### config.mk
export PLATFORM = asap7
export DESIGN_NAME = button_conditioner_flat
export DESIGN_NICKNAME = d
export VERILOG_FILES = /design/src/rtl/button_conditioner_if.sv /design/src/rtl/button_conditioner.sv /design/src/flat_wrapper.sv
export SDC_FILE = /design/constraint.sdc
export NUM_CORES = 1
export LEC_CHECK = 0
export ABC_AREA = 1
export BUFFER_PORTS_ARGS = -buffer_cell BUFx4_ASAP7_75t_R
export CAP_MARGIN = 15
export CORE_MARGIN = 1
export CORE_UTILIZATION = 25
export CORNER = WC
export DETAILED_ROUTE_END_ITERATION = 16
export GPL_TIMING_DRIVEN = 0
export PLACE_DENSITY = 0.48
export SLEW_MARGIN = 40
export SYNTH_ARGS = -nofsm -noshare
export SYNTH_HDL_FRONTEND = slang
export SYNTH_SLANG_ARGS = --single-unit
export TNS_END_PERCENT = 1
### constraint.sdc
# times in ps, capacitances in fF
create_clock -name clk -period 770 [get_ports clk]
set_input_delay 38.5 -clock clk [delete_from_list [all_inputs] [get_ports clk]]
set_output_delay 38.5 -clock clk [all_outputs]
set_load 0.5 [all_outputs]
### src/rtl/button_conditioner_if.sv
// Button bus between the pin side and the conditioner: raw pins in,
// debounced level and one-cycle press/release pulses out.
interface button_conditioner_if #(
    parameter int N_BTN = 2
);
    logic [N_BTN-1:0] btn_raw;
    logic [N_BTN-1:0] btn_level;
    logic [N_BTN-1:0] btn_press;
    logic [N_BTN-1:0] btn_release;

    // Pin side: drives the raw buttons, consumes conditioned events.
    modport master (
        output btn_raw,
        input  btn_level,
        input  btn_press,
        input  btn_release
    );

    // Conditioner side.
    modport slave (
        input  btn_raw,
        output btn_level,
        output btn_press,
        output btn_release
    );
endinterface

### src/rtl/button_conditioner.sv
// button_conditioner: per-channel synchronizer, polarity normalisation,
// debounce FSM and registered press/release pulses.
// Optional feature: define BTN_AUTOREPEAT_EN to add auto-repeat press pulses
// while a button is held (REPEAT_DELAY first, then every REPEAT_RATE cycles).
// Without the macro the repeat timer is not built at all.
module button_conditioner #(
    parameter int N_BTN           = 2,
    parameter int DEBOUNCE_CYCLES = 500000,
    parameter int ACTIVE_LOW      = 1,
    parameter int REPEAT_DELAY    = 25000000,
    parameter int REPEAT_RATE     = 5000000
) (
    input  logic                 clk,
    input  logic                 rst,
    button_conditioner_if.slave  bus
);

    typedef enum logic [1:0] {
        IDLE,
        PRESS_WAIT,
        HELD,
        RELEASE_WAIT
    } state_t;

    // Raw pin value that means "not pressed"; synchronizers reset to it so
    // no phantom press is seen coming out of reset.
    localparam logic RAW_RELEASED = (ACTIVE_LOW != 0);

    // Stability counter holds at most DEBOUNCE_CYCLES-1 before the
    // accepting edge, so it is sized for DEBOUNCE_CYCLES.
    localparam int              STAB_W    = $clog2(DEBOUNCE_CYCLES + 1);
    localparam logic [STAB_W-1:0] STAB_LAST = STAB_W'(DEBOUNCE_CYCLES - 1);

`ifdef BTN_AUTOREPEAT_EN
    localparam int RPT_MAX = (REPEAT_DELAY > REPEAT_RATE) ? REPEAT_DELAY : REPEAT_RATE;
    localparam int RPT_W   = $clog2(RPT_MAX + 1);
    localparam logic [RPT_W-1:0] RPT_DELAY_LAST = RPT_W'(REPEAT_DELAY - 1);
    localparam logic [RPT_W-1:0] RPT_RATE_LAST  = RPT_W'(REPEAT_RATE - 1);
`endif

    // Reject illegal timing parameters at elaboration.
    if (DEBOUNCE_CYCLES < 1 || REPEAT_DELAY < 1 || REPEAT_RATE < 1) begin : g_bad_params
        $error("button_conditioner: DEBOUNCE_CYCLES, REPEAT_DELAY and REPEAT_RATE must be >= 1");
    end

    for (genvar i = 0; i < N_BTN; i++) begin : g_ch
        logic              sync1_q;
        logic              sync2_q;
        logic              pressed;
        state_t            state_q;
        logic [STAB_W-1:0] stab_q;
        logic              level_q;
        logic              press_q;
        logic              release_q;
`ifdef BTN_AUTOREPEAT_EN
        logic [RPT_W-1:0]  rpt_q;
        logic              rpt_first_q;
        logic [RPT_W-1:0]  rpt_last;

        // First repeat waits REPEAT_DELAY, later ones REPEAT_RATE.
        assign rpt_last = rpt_first_q ? RPT_DELAY_LAST : RPT_RATE_LAST;
`endif

        // Two-flop synchronizer for the asynchronous pin.
        always_ff @(posedge clk) begin
            // NOTE: non-blocking assignments give a true two-stage shift;
            // blocking ones would collapse both flops into one.
            if (rst) begin
                sync1_q <= RAW_RELEASED;
                sync2_q <= RAW_RELEASED;
            end else begin
                sync1_q <= bus.btn_raw[i];
                sync2_q <= sync1_q;
            end
        end

        // Normalise polarity: 1 means pressed from here on.
        assign pressed = (ACTIVE_LOW != 0) ? ~sync2_q : sync2_q;

        // Debounce FSM with registered level and pulse outputs.
        always_ff @(posedge clk) begin
            if (rst) begin
                state_q     <= IDLE;
                stab_q      <= '0;
                level_q     <= 1'b0;
                press_q     <= 1'b0;
                release_q   <= 1'b0;
`ifdef BTN_AUTOREPEAT_EN
                rpt_q       <= '0;
                rpt_first_q <= 1'b1;
`endif
            end else begin
                // NOTE: pulses default low every cycle so a branch that
                // asserts one produces exactly a single-cycle pulse.
                press_q   <= 1'b0;
                release_q <= 1'b0;
                case (state_q)
                    IDLE: begin
                        stab_q <= '0;
`ifdef BTN_AUTOREPEAT_EN
                        rpt_q       <= '0;
                        rpt_first_q <= 1'b1;
`endif
                        if (pressed) begin
                            state_q <= PRESS_WAIT;
                        end
                    end

                    PRESS_WAIT: begin
                        if (pressed == level_q) begin
                            // Bounced back: throw the partial count away.
                            stab_q  <= '0;
                            state_q <= IDLE;
                        end else if (stab_q >= STAB_LAST) begin
                            stab_q  <= '0;
                            state_q <= HELD;
                            level_q <= 1'b1;
                            press_q <= 1'b1;
`ifdef BTN_AUTOREPEAT_EN
                            rpt_q       <= '0;
                            rpt_first_q <= 1'b1;
`endif
                        end else begin
                            stab_q <= stab_q + 1'b1;
                        end
                    end

                    HELD: begin
                        stab_q <= '0;
                        if (!pressed) begin
                            // Repeat timer freezes here until we know
                            // whether this is a real release or a bounce.
                            state_q <= RELEASE_WAIT;
                        end
`ifdef BTN_AUTOREPEAT_EN
                        else if (rpt_q >= rpt_last) begin
                            rpt_q       <= '0;
                            rpt_first_q <= 1'b0;
                            press_q     <= 1'b1;
                        end else begin
                            // Bounded by rpt_last, so it can never wrap.
                            rpt_q <= rpt_q + 1'b1;
                        end
`endif
                    end

                    RELEASE_WAIT: begin
                        if (pressed == level_q) begin
                            // Bounce: resume HELD with the repeat timer intact.
                            stab_q  <= '0;
                            state_q <= HELD;
                        end else if (stab_q >= STAB_LAST) begin
                            stab_q    <= '0;
                            state_q   <= IDLE;
                            level_q   <= 1'b0;
                            release_q <= 1'b1;
                        end else begin
                            stab_q <= stab_q + 1'b1;
                        end
                    end

                    default: begin
                        state_q <= IDLE;
                        stab_q  <= '0;
                    end
                endcase
            end
        end

        assign bus.btn_level[i]   = level_q;
        assign bus.btn_press[i]   = press_q;
        assign bus.btn_release[i] = release_q;
    end

endmodule

### src/flat_wrapper.sv
// flat-port wrapper written by rule: the top's interface ports become plain ports
module button_conditioner_flat 
#(
    parameter int N_BTN           = 2,
    parameter int DEBOUNCE_CYCLES = 500000,
    parameter int ACTIVE_LOW      = 1,
    parameter int REPEAT_DELAY    = 25000000,
    parameter int REPEAT_RATE     = 5000000
)
  (clk, rst, bus_btn_raw, bus_btn_level, bus_btn_press, bus_btn_release);
  button_conditioner_if #(.N_BTN(N_BTN)) bus_i ();
  input  logic clk;
  input  logic rst;
  input wire logic [$bits(bus_i.btn_raw)-1:0] bus_btn_raw;
  output wire logic [$bits(bus_i.btn_level)-1:0] bus_btn_level;
  output wire logic [$bits(bus_i.btn_press)-1:0] bus_btn_press;
  output wire logic [$bits(bus_i.btn_release)-1:0] bus_btn_release;
  assign bus_i.btn_raw = bus_btn_raw;
  assign bus_btn_level = bus_i.btn_level;
  assign bus_btn_press = bus_i.btn_press;
  assign bus_btn_release = bus_i.btn_release;
  button_conditioner #(.N_BTN(N_BTN), .DEBOUNCE_CYCLES(DEBOUNCE_CYCLES), .ACTIVE_LOW(ACTIVE_LOW), .REPEAT_DELAY(REPEAT_DELAY), .REPEAT_RATE(REPEAT_RATE)) u_core (.clk(clk), .rst(rst), .bus(bus_i));
endmodule
==> impl_metrics.toml, run 1 <==
[status]
status = "finished, final reports clean"

[cts]
htree_levels = 2
cts_tree = "done"
cts_sinks = 52
clk_pin_slew_ps = 50
cts_root_buf = "BUFx4"
cts_resized = 0
cts_buffers = 5
max-clock-path-buffers = 2
clock_latency_ps = 87

[timing]
slew_violations = 0
hold_slack_ps = 16.4
tns_ps = 0
relSlewSlack_pct = 60.1
period_needed_ps = 424
period_share_pct = 55.1
rsz0062_at_grt = "no"
postLayoutSetupSlackWorst_ps = 346
setup_violations = 0
timing.fmax_ghz = 2.36
worstMarginPinSlew_ps = 128
fin_skew_ps = 6.44
hold_viol_final = 0

[setup_path]
r2r_slack_ps = 346
crit_type = "flop to flop"
worstSetupEndpointType = "flop"
worstPathMaxFanout = 10
critical_path_arrival_ps = 496
start_kind = "flop"
worstReg2RegStart = "u_core.g_ch[1].stab_q[14]$_SDFF_PP0_"
required_ps = 842
rr_endpoint = "u_core.g_ch[1].stab_q[16]$_SDFF_PP0_"
reg2reg_depth = 8

[placed_design]
io_buffers = 9
place_congestion = 0.507
dp_hpwl_um = 428
place_ws_ps = 344

[pwr]
ir_drop_mv = 0.716
total_leakage_power_nw = 555
p_per_area_nw_per_um2 = 2110

[die]
die_y_um = 15.1
die_area_um2 = 227
core_area_um2 = 169
start_util_pct = 25.3
rows = 48
die_width_um = 15.1
pin_count = 10

[synth]
synth.distinct_cells = 28
yosys.area.top_type = "DFFHQNx1"
ys_seq_elements = 52
synth.cell_area_um2 = 42.6
synth_area_per_cell_um2 = 0.137
yosysSeqAreaShare_pct = 35.6
syn_inst = 311
synthesis.nets = 315
synth_top_area_share_pct = 35.6
synth_area_leaders = "DFFHQNx1 36%, NOR2x1 9.0%, NOR2x2 6.2%, OAI21x1 5.2%, NOR3x1 4.5%"
yosysWarnings = 1

[final_layout]
area_growth_pct = 11.8
layout-drive-gt1-share_pct = 33.7
final_nets = 335
diodes = 0

[global_route]
grt_max_degree = 19
grt_pass1_wl_mm = 1.01
grt_pass1_vias = 2349
grt_overflow_total = 0
grt.total_usage_pct = 3.38

[min_path]
worst_hold_path_type = "input port to flop"
holdCritStartpoint = "bus_btn_raw[1]"
worstHoldPathCells = 3
hold_path_end = "u_core.g_ch[1].sync1_q$_SDFF_PP1_"

[drt]
drcViolationCount = 0
first_pass_iters = 2
num_vias = 2289
ant_nets = 0
drt_iter0_drc = 33
wl_um = 560
via_per_inst = 5.35
wire_per_inst_um = 1.31

[job]
drv_cap = 0
## worst max-delay path by stage
stage | start | endpoint | slack, ps
after global routing | u_core.g_ch[1].stab_q[14]$_SDFF_PP0_ | u_core.g_ch[1].stab_q[16]$_SDFF_PP0_ | 325
after CTS | u_core.g_ch[1].stab_q[14]$_SDFF_PP0_ | u_core.g_ch[1].stab_q[16]$_SDFF_PP0_ | 342
final | u_core.g_ch[1].stab_q[14]$_SDFF_PP0_ | u_core.g_ch[1].stab_q[16]$_SDFF_PP0_ | 346
after global placement | u_core.g_ch[1].stab_q[14]$_SDFF_PP0_ | u_core.g_ch[1].stab_q[16]$_SDFF_PP0_ | 346
after detailed placement | u_core.g_ch[1].stab_q[14]$_SDFF_PP0_ | u_core.g_ch[1].stab_q[16]$_SDFF_PP0_ | 344
after floorplan | u_core.g_ch[1].stab_q[14]$_SDFF_PP0_ | u_core.g_ch[1].stab_q[16]$_SDFF_PP0_ | 379
## report_power, final
group | internal (mW) | total (mW) | leakage, nW | switching [mW]
Sequential | 0.0627 | 0.0631 | 134 | 0.000227
Clock | 0.0115 | 0.0346 | 13.7 | 0.0231
Combinational | 0.00123 | 0.00272 | 407 | 0.00108
Total | 0.0755 | 0.100 | 555 | 0.0244
## synth_stat cells
cell,instances
DFFHQNx1,52
NOR2x1,44
INVx1,35
NAND2x1,21
OAI21x1,19
NOR2x2,18
AND2x2,15
AOI21x1,13
NOR3x1,12
XOR2x2,10
NAND2x2,9
AND3x1,8
BUFx2,8
XNOR2x2,8
AO21x1,5
NAND3x1,5
INVx2,4
NAND3x2,4
OA21x2,4
INVx3,3
OR3x1,3
AOI211x1,2
BUFx12f,2
OA211x2,2
OR2x2,2
AND2x4,1
AND4x1,1
AND4x2,1
## repair_timing
action	CTS	global route
endpoints found under the hold margin	4	0
endpoints found under the setup margin	0	0
hold buffers	4	0
setup buffers	0	0
## critical path: stages, from the launching register on
cell and delay, ps:
DFFHQNx1 119, INVx3 38, NOR2x2 23, NAND2x2 25, NOR2x2 24, AOI21x1 44
NAND3x2 56, BUFx12f 53, AOI21x1 21
## metal layers
metal | routed length (µm) | vias up | global-route usage [%]
M2 | 247 | 1241 | 7.35
M5 | 16 | 0 | 1.18
M6 | 0 | 0 | 0
M4 | 17 | 15 | 1.17
M1 | - | 1002 | -
M3 | 279 | 31 | 6.75
M7 | 0 | - | 0
## flip-flops by register name, indices dropped and copies added (netlist names)
| register | count |
|---|---|
| u_core.g_ch.stab_q | 38 |
| u_core.g_ch.press_q | 2 |
| u_core.g_ch.release_q | 2 |
| u_core.g_ch.sync2_q | 2 |
| u_core.g_ch.state_q | 4 |
| u_core.g_ch.sync1_q | 2 |
| u_core.g_ch.level_q | 2 |
## layout by cell type, fill, tap and decap left out, types with 4 or more instances in the layout
| cell type | count |
|---|---|
| NOR2x2 | 18 |
| OA21x2 | 4 |
| NOR3x1 | 12 |
| INVx2 | 4 |
| DFFHQNx1 | 52 |
| AND3x1 | 8 |
| NAND2x2 | 9 |
| BUFx2 | 12 |
| NOR2x1 | 44 |
| INVx1 | 35 |
| AOI21x1 | 13 |
| XOR2x2 | 10 |
| AND2x2 | 15 |
| BUFx4 | 14 |
| NAND2x1 | 21 |
| NAND3x1 | 5 |
| NAND3x2 | 4 |
| AO21x1 | 5 |
| XNOR2x2 | 8 |
| OAI21x1 | 19 |
## logic make-up after synthesis
logic type,synth area share (%)
AOI/OAI and AO/OA,12.1
xor gates and xnor gates,6.77
buffers and inverters,7.25
DFF,35.6
and+or+nand+nor,38.3
## per-stage QoR
step / instance area (µm²) / util (%) / power (mW) / cells
2_1_floorplan: 42.6 / - / 0.0677 / 311
3_3_place_gp: 46.3 / 27.5 / 0.0683 / 416
3_5_place_dp: 46.3 / 27.5 / 0.0683 / 416
4_1_cts: 47.7 / 28.3 / 0.102 / 428
5_1_grt: 47.7 / 28.3 / 0.104 / 428
6_report: 47.7 / 28.3 / 0.100 / 428
## cell type report
type	instances	area, µm²
fill	776	121
multi-input combinational	207	24.4
sequential	52	15.2
tap	96	2.80
inverter	42	1.98
timing repair buffer	13	1.21
buffer	10	1.11
clock inverter	3	0.525
clock buffer	5	0.510
No activity file was read; power rests on OpenSTA's default activity.
==> run 2: changes to the inputs <==
==> constraint.sdc (replaced) <==
# times in ps, capacitances in fF
create_clock -name clk -period 440 [get_ports clk]
set_input_delay 22 -clock clk [delete_from_list [all_inputs] [get_ports clk]]
set_output_delay 22 -clock clk [all_outputs]
set_load 0.5 [all_outputs]
==> run 2 against run 1 <==
Compared with the run above: critical endpoint unchanged; sequential share of layout area down 0.24 points; register-to-register slack worse by 330 ps; combinational power up 72%.
==> impl_metrics.toml, run 2 (same netlist as run 1, synthesis figures left out) <==
[pwr]
p_per_area_nw_per_um2 = 3650
fin_total_pwr_mw = 0.176
ir_drop_mv = 1.25
total_leakage_power_nw = 561

[global_route]
grt_overflow_total = 0
grt.total_usage_pct = 3.39
grt_max_degree = 19
grt_pass1_vias = 2370
grt_pass1_wl_mm = 1.01

[cts]
max-clock-path-buffers = 2
clk_pin_slew_ps = 50
cts_tree = "done"
cts_buffers = 5
cts_root_buf = "BUFx4"
cts_resized = 0
cts_sinks = 52
clock_latency_ps = 88
htree_levels = 2

[timing]
relSlewSlack_pct = 60.0
timing.fmax_ghz = 2.39
rsz0062_at_grt = "no"
period_share_pct = 95.3
worstMarginPinSlew_ps = 128
setup_violations = 0
slew_violations = 0
hold_viol_final = 0
period_needed_ps = 419
fin_skew_ps = 6.83
tns_ps = 0

[setup_path]
start_kind = "flop"
worstPathMaxFanout = 10
r2r_slack_ps = 21
worstSetupEndpointType = "flop"
critical_path_arrival_ps = 486
crit_type = "flop to flop"
reg2reg_depth = 7
rr_endpoint = "u_core.g_ch[1].stab_q[16]$_SDFF_PP0_"
worstReg2RegStart = "u_core.g_ch[1].stab_q[0]$_SDFF_PP0_"
required_ps = 507

[die]
rows = 48
die_y_um = 15.1
start_util_pct = 25.3
die_width_um = 15.1
core_area_um2 = 169
pin_count = 10
die_area_um2 = 227

[final_layout]
layout-drive-gt1-share_pct = 34.7
n_fill_cell = 780
reg_top3 = "u_core.g_ch.stab_q x38, u_core.g_ch.state_q x4"
seq_area_um2 = 15.2
diodes = 0
final_nets = 340
multi_input_area_um2 = 24.4
final_area_um2 = 48.0
layout_common_cells = "52 x DFFHQNx1, 44 x NOR2x1, 35 x INVx1, 21 x NAND2x1, 19 x OAI21x1"
largest_reg_flops = 38
regMostFlops = "u_core.g_ch.stab_q"
final_common_cell = "DFFHQNx1"
area_growth_pct = 12.7

[job]
drv_cap = 0

[drt]
num_vias = 2313
wl_m4_um = 17
via_per_inst = 5.34
drcViolationCount = 0
wire_per_inst_um = 1.30
first_pass_iters = 2
ant_nets = 0
wl_m3_um = 282
wl_um = 563
m2Wirelength_um = 247
drt_iter0_drc = 25

[placed_design]
place_congestion = 0.507
io_buffers = 9
place_area_um2 = 46.3
dp_hpwl_um = 428

[min_path]
holdCritStartpoint = "rst"
worst_hold_path_type = "input port to flop"
hold_path_end = "u_core.g_ch[1].sync1_q$_SDFF_PP1_"
worstHoldPathCells = 3

[status]
status = "finished, final reports clean"
==> run 2: cell count changes in the layout (fill, tap and decap cells not counted) <==
cell / change
BUFx2: +5
==> run 2: worst max-delay path by stage <==
stage | slack [ps] | endpoint | cells after the start | from
2_1_floorplan | 49 | u_core.g_ch[1].stab_q[16]$_SDFF_PP0_ | 8 | u_core.g_ch[1].stab_q[14]$_SDFF_PP0_
3_3_place_gp | 16 | u_core.g_ch[1].stab_q[16]$_SDFF_PP0_ | 8 | u_core.g_ch[1].stab_q[14]$_SDFF_PP0_
3_5_place_dp | 14 | u_core.g_ch[1].stab_q[16]$_SDFF_PP0_ | 8 | u_core.g_ch[1].stab_q[14]$_SDFF_PP0_
4_1_cts | 12 | u_core.g_ch[1].stab_q[16]$_SDFF_PP0_ | 8 | u_core.g_ch[1].stab_q[14]$_SDFF_PP0_
5_1_grt | 1 | u_core.g_ch[1].stab_q[16]$_SDFF_PP0_ | 7 | u_core.g_ch[1].stab_q[0]$_SDFF_PP0_
6_report | 21 | u_core.g_ch[1].stab_q[16]$_SDFF_PP0_ | 7 | u_core.g_ch[1].stab_q[0]$_SDFF_PP0_
==> run 2: power by group <==
part	total [mW]	internal, mW	switching, mW
clock	0.0606	0.0202	0.0404
combinational	0.00468	0.00233	0.00194
sequential	0.110	0.110	0.000397
==> run 2: area by class of cell <==
| type | count | area share [%] |
|---|---|---|
| multi-input combinational | 207 | 50.7 |
| buffer | 10 | 2.31 |
| timing repair buffer | 18 | 3.28 |
| inverter | 42 | 4.13 |
| clock inverter | 3 | 1.09 |
| clock buffer | 5 | 1.06 |
| sequential | 52 | 31.6 |
| tap | 96 | 5.83 |
==> run 2: per-stage QoR <==
| stage | utilization, % | hold slack, ps | std cells | setup WS, ps |
|---|---|---|---|---|
| finish | 28.5 | 6.29 | 433 | 20.9 |
| global route | 28.5 | 1.60 | 433 | 0.964 |
| CTS | 28.4 | 2.29 | 430 | 11.6 |
| detailed placement | 27.5 | 56.5 | 416 | 14.1 |
| global placement | 27.5 | 56.6 | 416 | 15.6 |
| floorplan | - | 16.2 | 311 | 48.6 |
==> run 2: repair_timing <==
item	in CTS	in global routing
endpoints found under the hold margin	11	0
setup buffers	0	3
endpoints found under the setup margin	0	8
hold buffers	6	0
==> run 2: critical path, stage by stage, from the launching register on <==
cell and delay, ps:
DFFHQNx1 114, NOR2x2 40, NAND2x2 29, NOR2x1 38, NAND3x2 47, NAND3x2 52
BUFx12f 53, AOI21x1 21
==> run 2: metal layers <==
metal,up-vias,global-route usage [%],share of wire (%)
M5,0,1.18,2.8
M4,15,1.17,3.0
M6,0,0,0
M2,1257,7.39,44
M1,1012,-,-
M7,-,0,0
M3,29,6.79,50
==> run 3: changes to the inputs <==
--- a/config.mk
+++ b/config.mk
@@ -14,6 +14,7 @@
 export DETAILED_ROUTE_END_ITERATION = 16
 export GPL_TIMING_DRIVEN = 0
 export PLACE_DENSITY = 0.48
+export REMOVE_ABC_BUFFERS = 1
 export SLEW_MARGIN = 40
 export SYNTH_ARGS = -nofsm -noshare
 export SYNTH_HDL_FRONTEND = slang
==> constraint.sdc (replaced) <==
# times in ps, capacitances in fF
create_clock -name clk -period 440 [get_ports clk]
set_input_delay 88 -clock clk [delete_from_list [all_inputs] [get_ports clk]]
set_output_delay 88 -clock clk [all_outputs]
set_load 0.5 [all_outputs]
==> run 3 against run 2 <==
Compared with the run above: clock skew rose by 0.30 ps; via count fell by 4.6%; clock-buffer cell count did not move; first-iteration DRC count fell by 28%; total power fell by 0.29%; fmax barely moved; global-route usage fell by 0.071 points; core utilization fell by 0.51 points; register-to-register slack barely moved; largest power group unchanged; routed wire length fell by 2.7%; highest routed layer unchanged; sequential share of layout area rose by 0.58 points.
==> impl_metrics.toml, run 3 (same netlist as run 1, synthesis figures left out) <==
[status]
status = "finished, final reports clean"

[global_route]
grt_pass1_wl_um = 986
top_usage_layer = "M2"
grt.total_usage_pct = 3.32
m3_usage_pct = 6.63
grt_pass1_vias = 2296
grt_max_degree = 19
grt_use_m4_pct = 1.22
m2_usage_pct = 7.26
grt_overflow_total = 0

[final_layout]
final_common_cell = "DFFHQNx1"
layout-drive-gt1-share_pct = 32.7
diodes = 0
largest_reg_flops = 38
layout_common_cells = "52 x DFFHQNx1, 44 x NOR2x1, 35 x INVx1, 21 x NAND2x1, 19 x OAI21x1"
area_growth_pct = 10.7
regMostFlops = "u_core.g_ch.stab_q"
final_nets = 330
reg_top3 = "u_core.g_ch.stab_q x38, u_core.g_ch.state_q x4"
final_area_um2 = 47.2
n_fill_cell = 742

[setup_path]
worstPathMaxFanout = 6
cp_num_buf_inv = 3
crit_path_max_incr_delay_ps = 111
path_cells = "NAND2x2 -> INVx2 -> NAND2x2 -> NOR2x2 -> AOI21x1 -> NAND3x2 -> BUFx6f -> BUFx6f -> AOI21x1"
slowest_stage = "DFFHQNx1"
required_ps = 512
critical_path_arrival_ps = 490
crit_family = "simple AND/OR/NAND/NOR gates"
crit_type = "flop to flop"
start_kind = "flop"
worstSetupEndpointType = "flop"

[die]
die_area_um2 = 227
die_width_um = 15.1
start_util_pct = 25.3
rows = 48
core_area_um2 = 169
die_y_um = 15.1
pin_count = 10

[drt]
num_vias = 2207
drt_iter0_drc = 18
wire_per_inst_um = 1.30
first_pass_iters = 2
via_per_inst = 5.22
ant_nets = 0
drcViolationCount = 0
wl_um = 548

[timing]
fin_skew_ps = 7.13
worstMarginPinSlew_ps = 110
setup_violations = 0
relSlewSlack_pct = 65.7
hold_viol_final = 0
timing.fmax_ghz = 2.39
period_needed_ps = 419
tns_ps = 0
slew_violations = 0
period_share_pct = 95.2

[cts]
clk_pin_slew_ps = 50
max-clock-path-buffers = 2
cts_buffers = 5
htree_levels = 2
cts_sinks = 52
clock_latency_ps = 89
cts_resized = 0
ctsHoldBuffers = 0
cts_root_buf = "BUFx4"
cts_tree = "done"
postCtsSetupBuffers = 0

[placed_design]
io_buffers = 9
place_congestion = 0.505
dp_hpwl_um = 431
place_area_um2 = 46.1

[min_path]
worst_hold_path_type = "input port to flop"

[pwr]
fin_total_pwr_mw = 0.175
ir_drop_mv = 0.999
total_leakage_power_nw = 547
p_per_area_nw_per_um2 = 3710

[job]
drv_cap = 0
## run 3: path summary, 6_finish.rpt
check | from | to | slack (ps) | cells after the start
max | u_core.g_ch[1].stab_q[11]$_SDFF_PP0_ | u_core.g_ch[1].stab_q[18]$_SDFF_PP0_ | 21 | 9
min | rst | u_core.g_ch[0].state_q[0]$_SDFFE_PP0P_ | 20 | 2
max reg2reg | u_core.g_ch[1].stab_q[11]$_SDFF_PP0_ | u_core.g_ch[1].stab_q[18]$_SDFF_PP0_ | 21 | 9
min reg2reg | u_core.g_ch[1].sync1_q$_SDFF_PP1_ | u_core.g_ch[1].sync2_q$_SDFF_PP1_ | 64 | 1
## run 3: routing by layer
layer,share of wire [%],wire length (µm)
M6,0,0
M2,44,243
M5,2.4,13
M7,0,0
M3,50,272
M4,3.3,18
## run 3: where the power goes
group | total, mW | internal (mW) | switching [mW]
Combinational | 0.00403 | 0.00184 | 0.00179
Sequential | 0.110 | 0.110 | 0.000405
Clock | 0.0607 | 0.0204 | 0.0404
Total | 0.175 | 0.132 | 0.0426
## run 3: metrics by stage
stage / util, % / cells / setup WS [ps] / hold slack, ps
final: 28.0 / 423 / 21.2 / 20.5
after global placement: 26.8 / 406 / -2.20 / 68.0
after CTS: 27.8 / 420 / 12.8 / 16.7
after floorplan: - / 301 / 36.8 / 67.4
after detailed placement: 27.3 / 412 / 15.2 / 67.9
after global routing: 28.0 / 423 / -0.0321 / 16.0
## run 3: layout make-up
type                       instances  area, µm²  share of cell area, %
multi-input combinational        207       24.4                   51.7
sequential                        52       15.2                   32.1
tap                               96       2.80                   5.93
clock inverter                     3      0.335                  0.711
clock buffer                       5      0.510                   1.08
inverter                          42       1.98                   4.20
timing repair buffer              18       2.01                   4.26
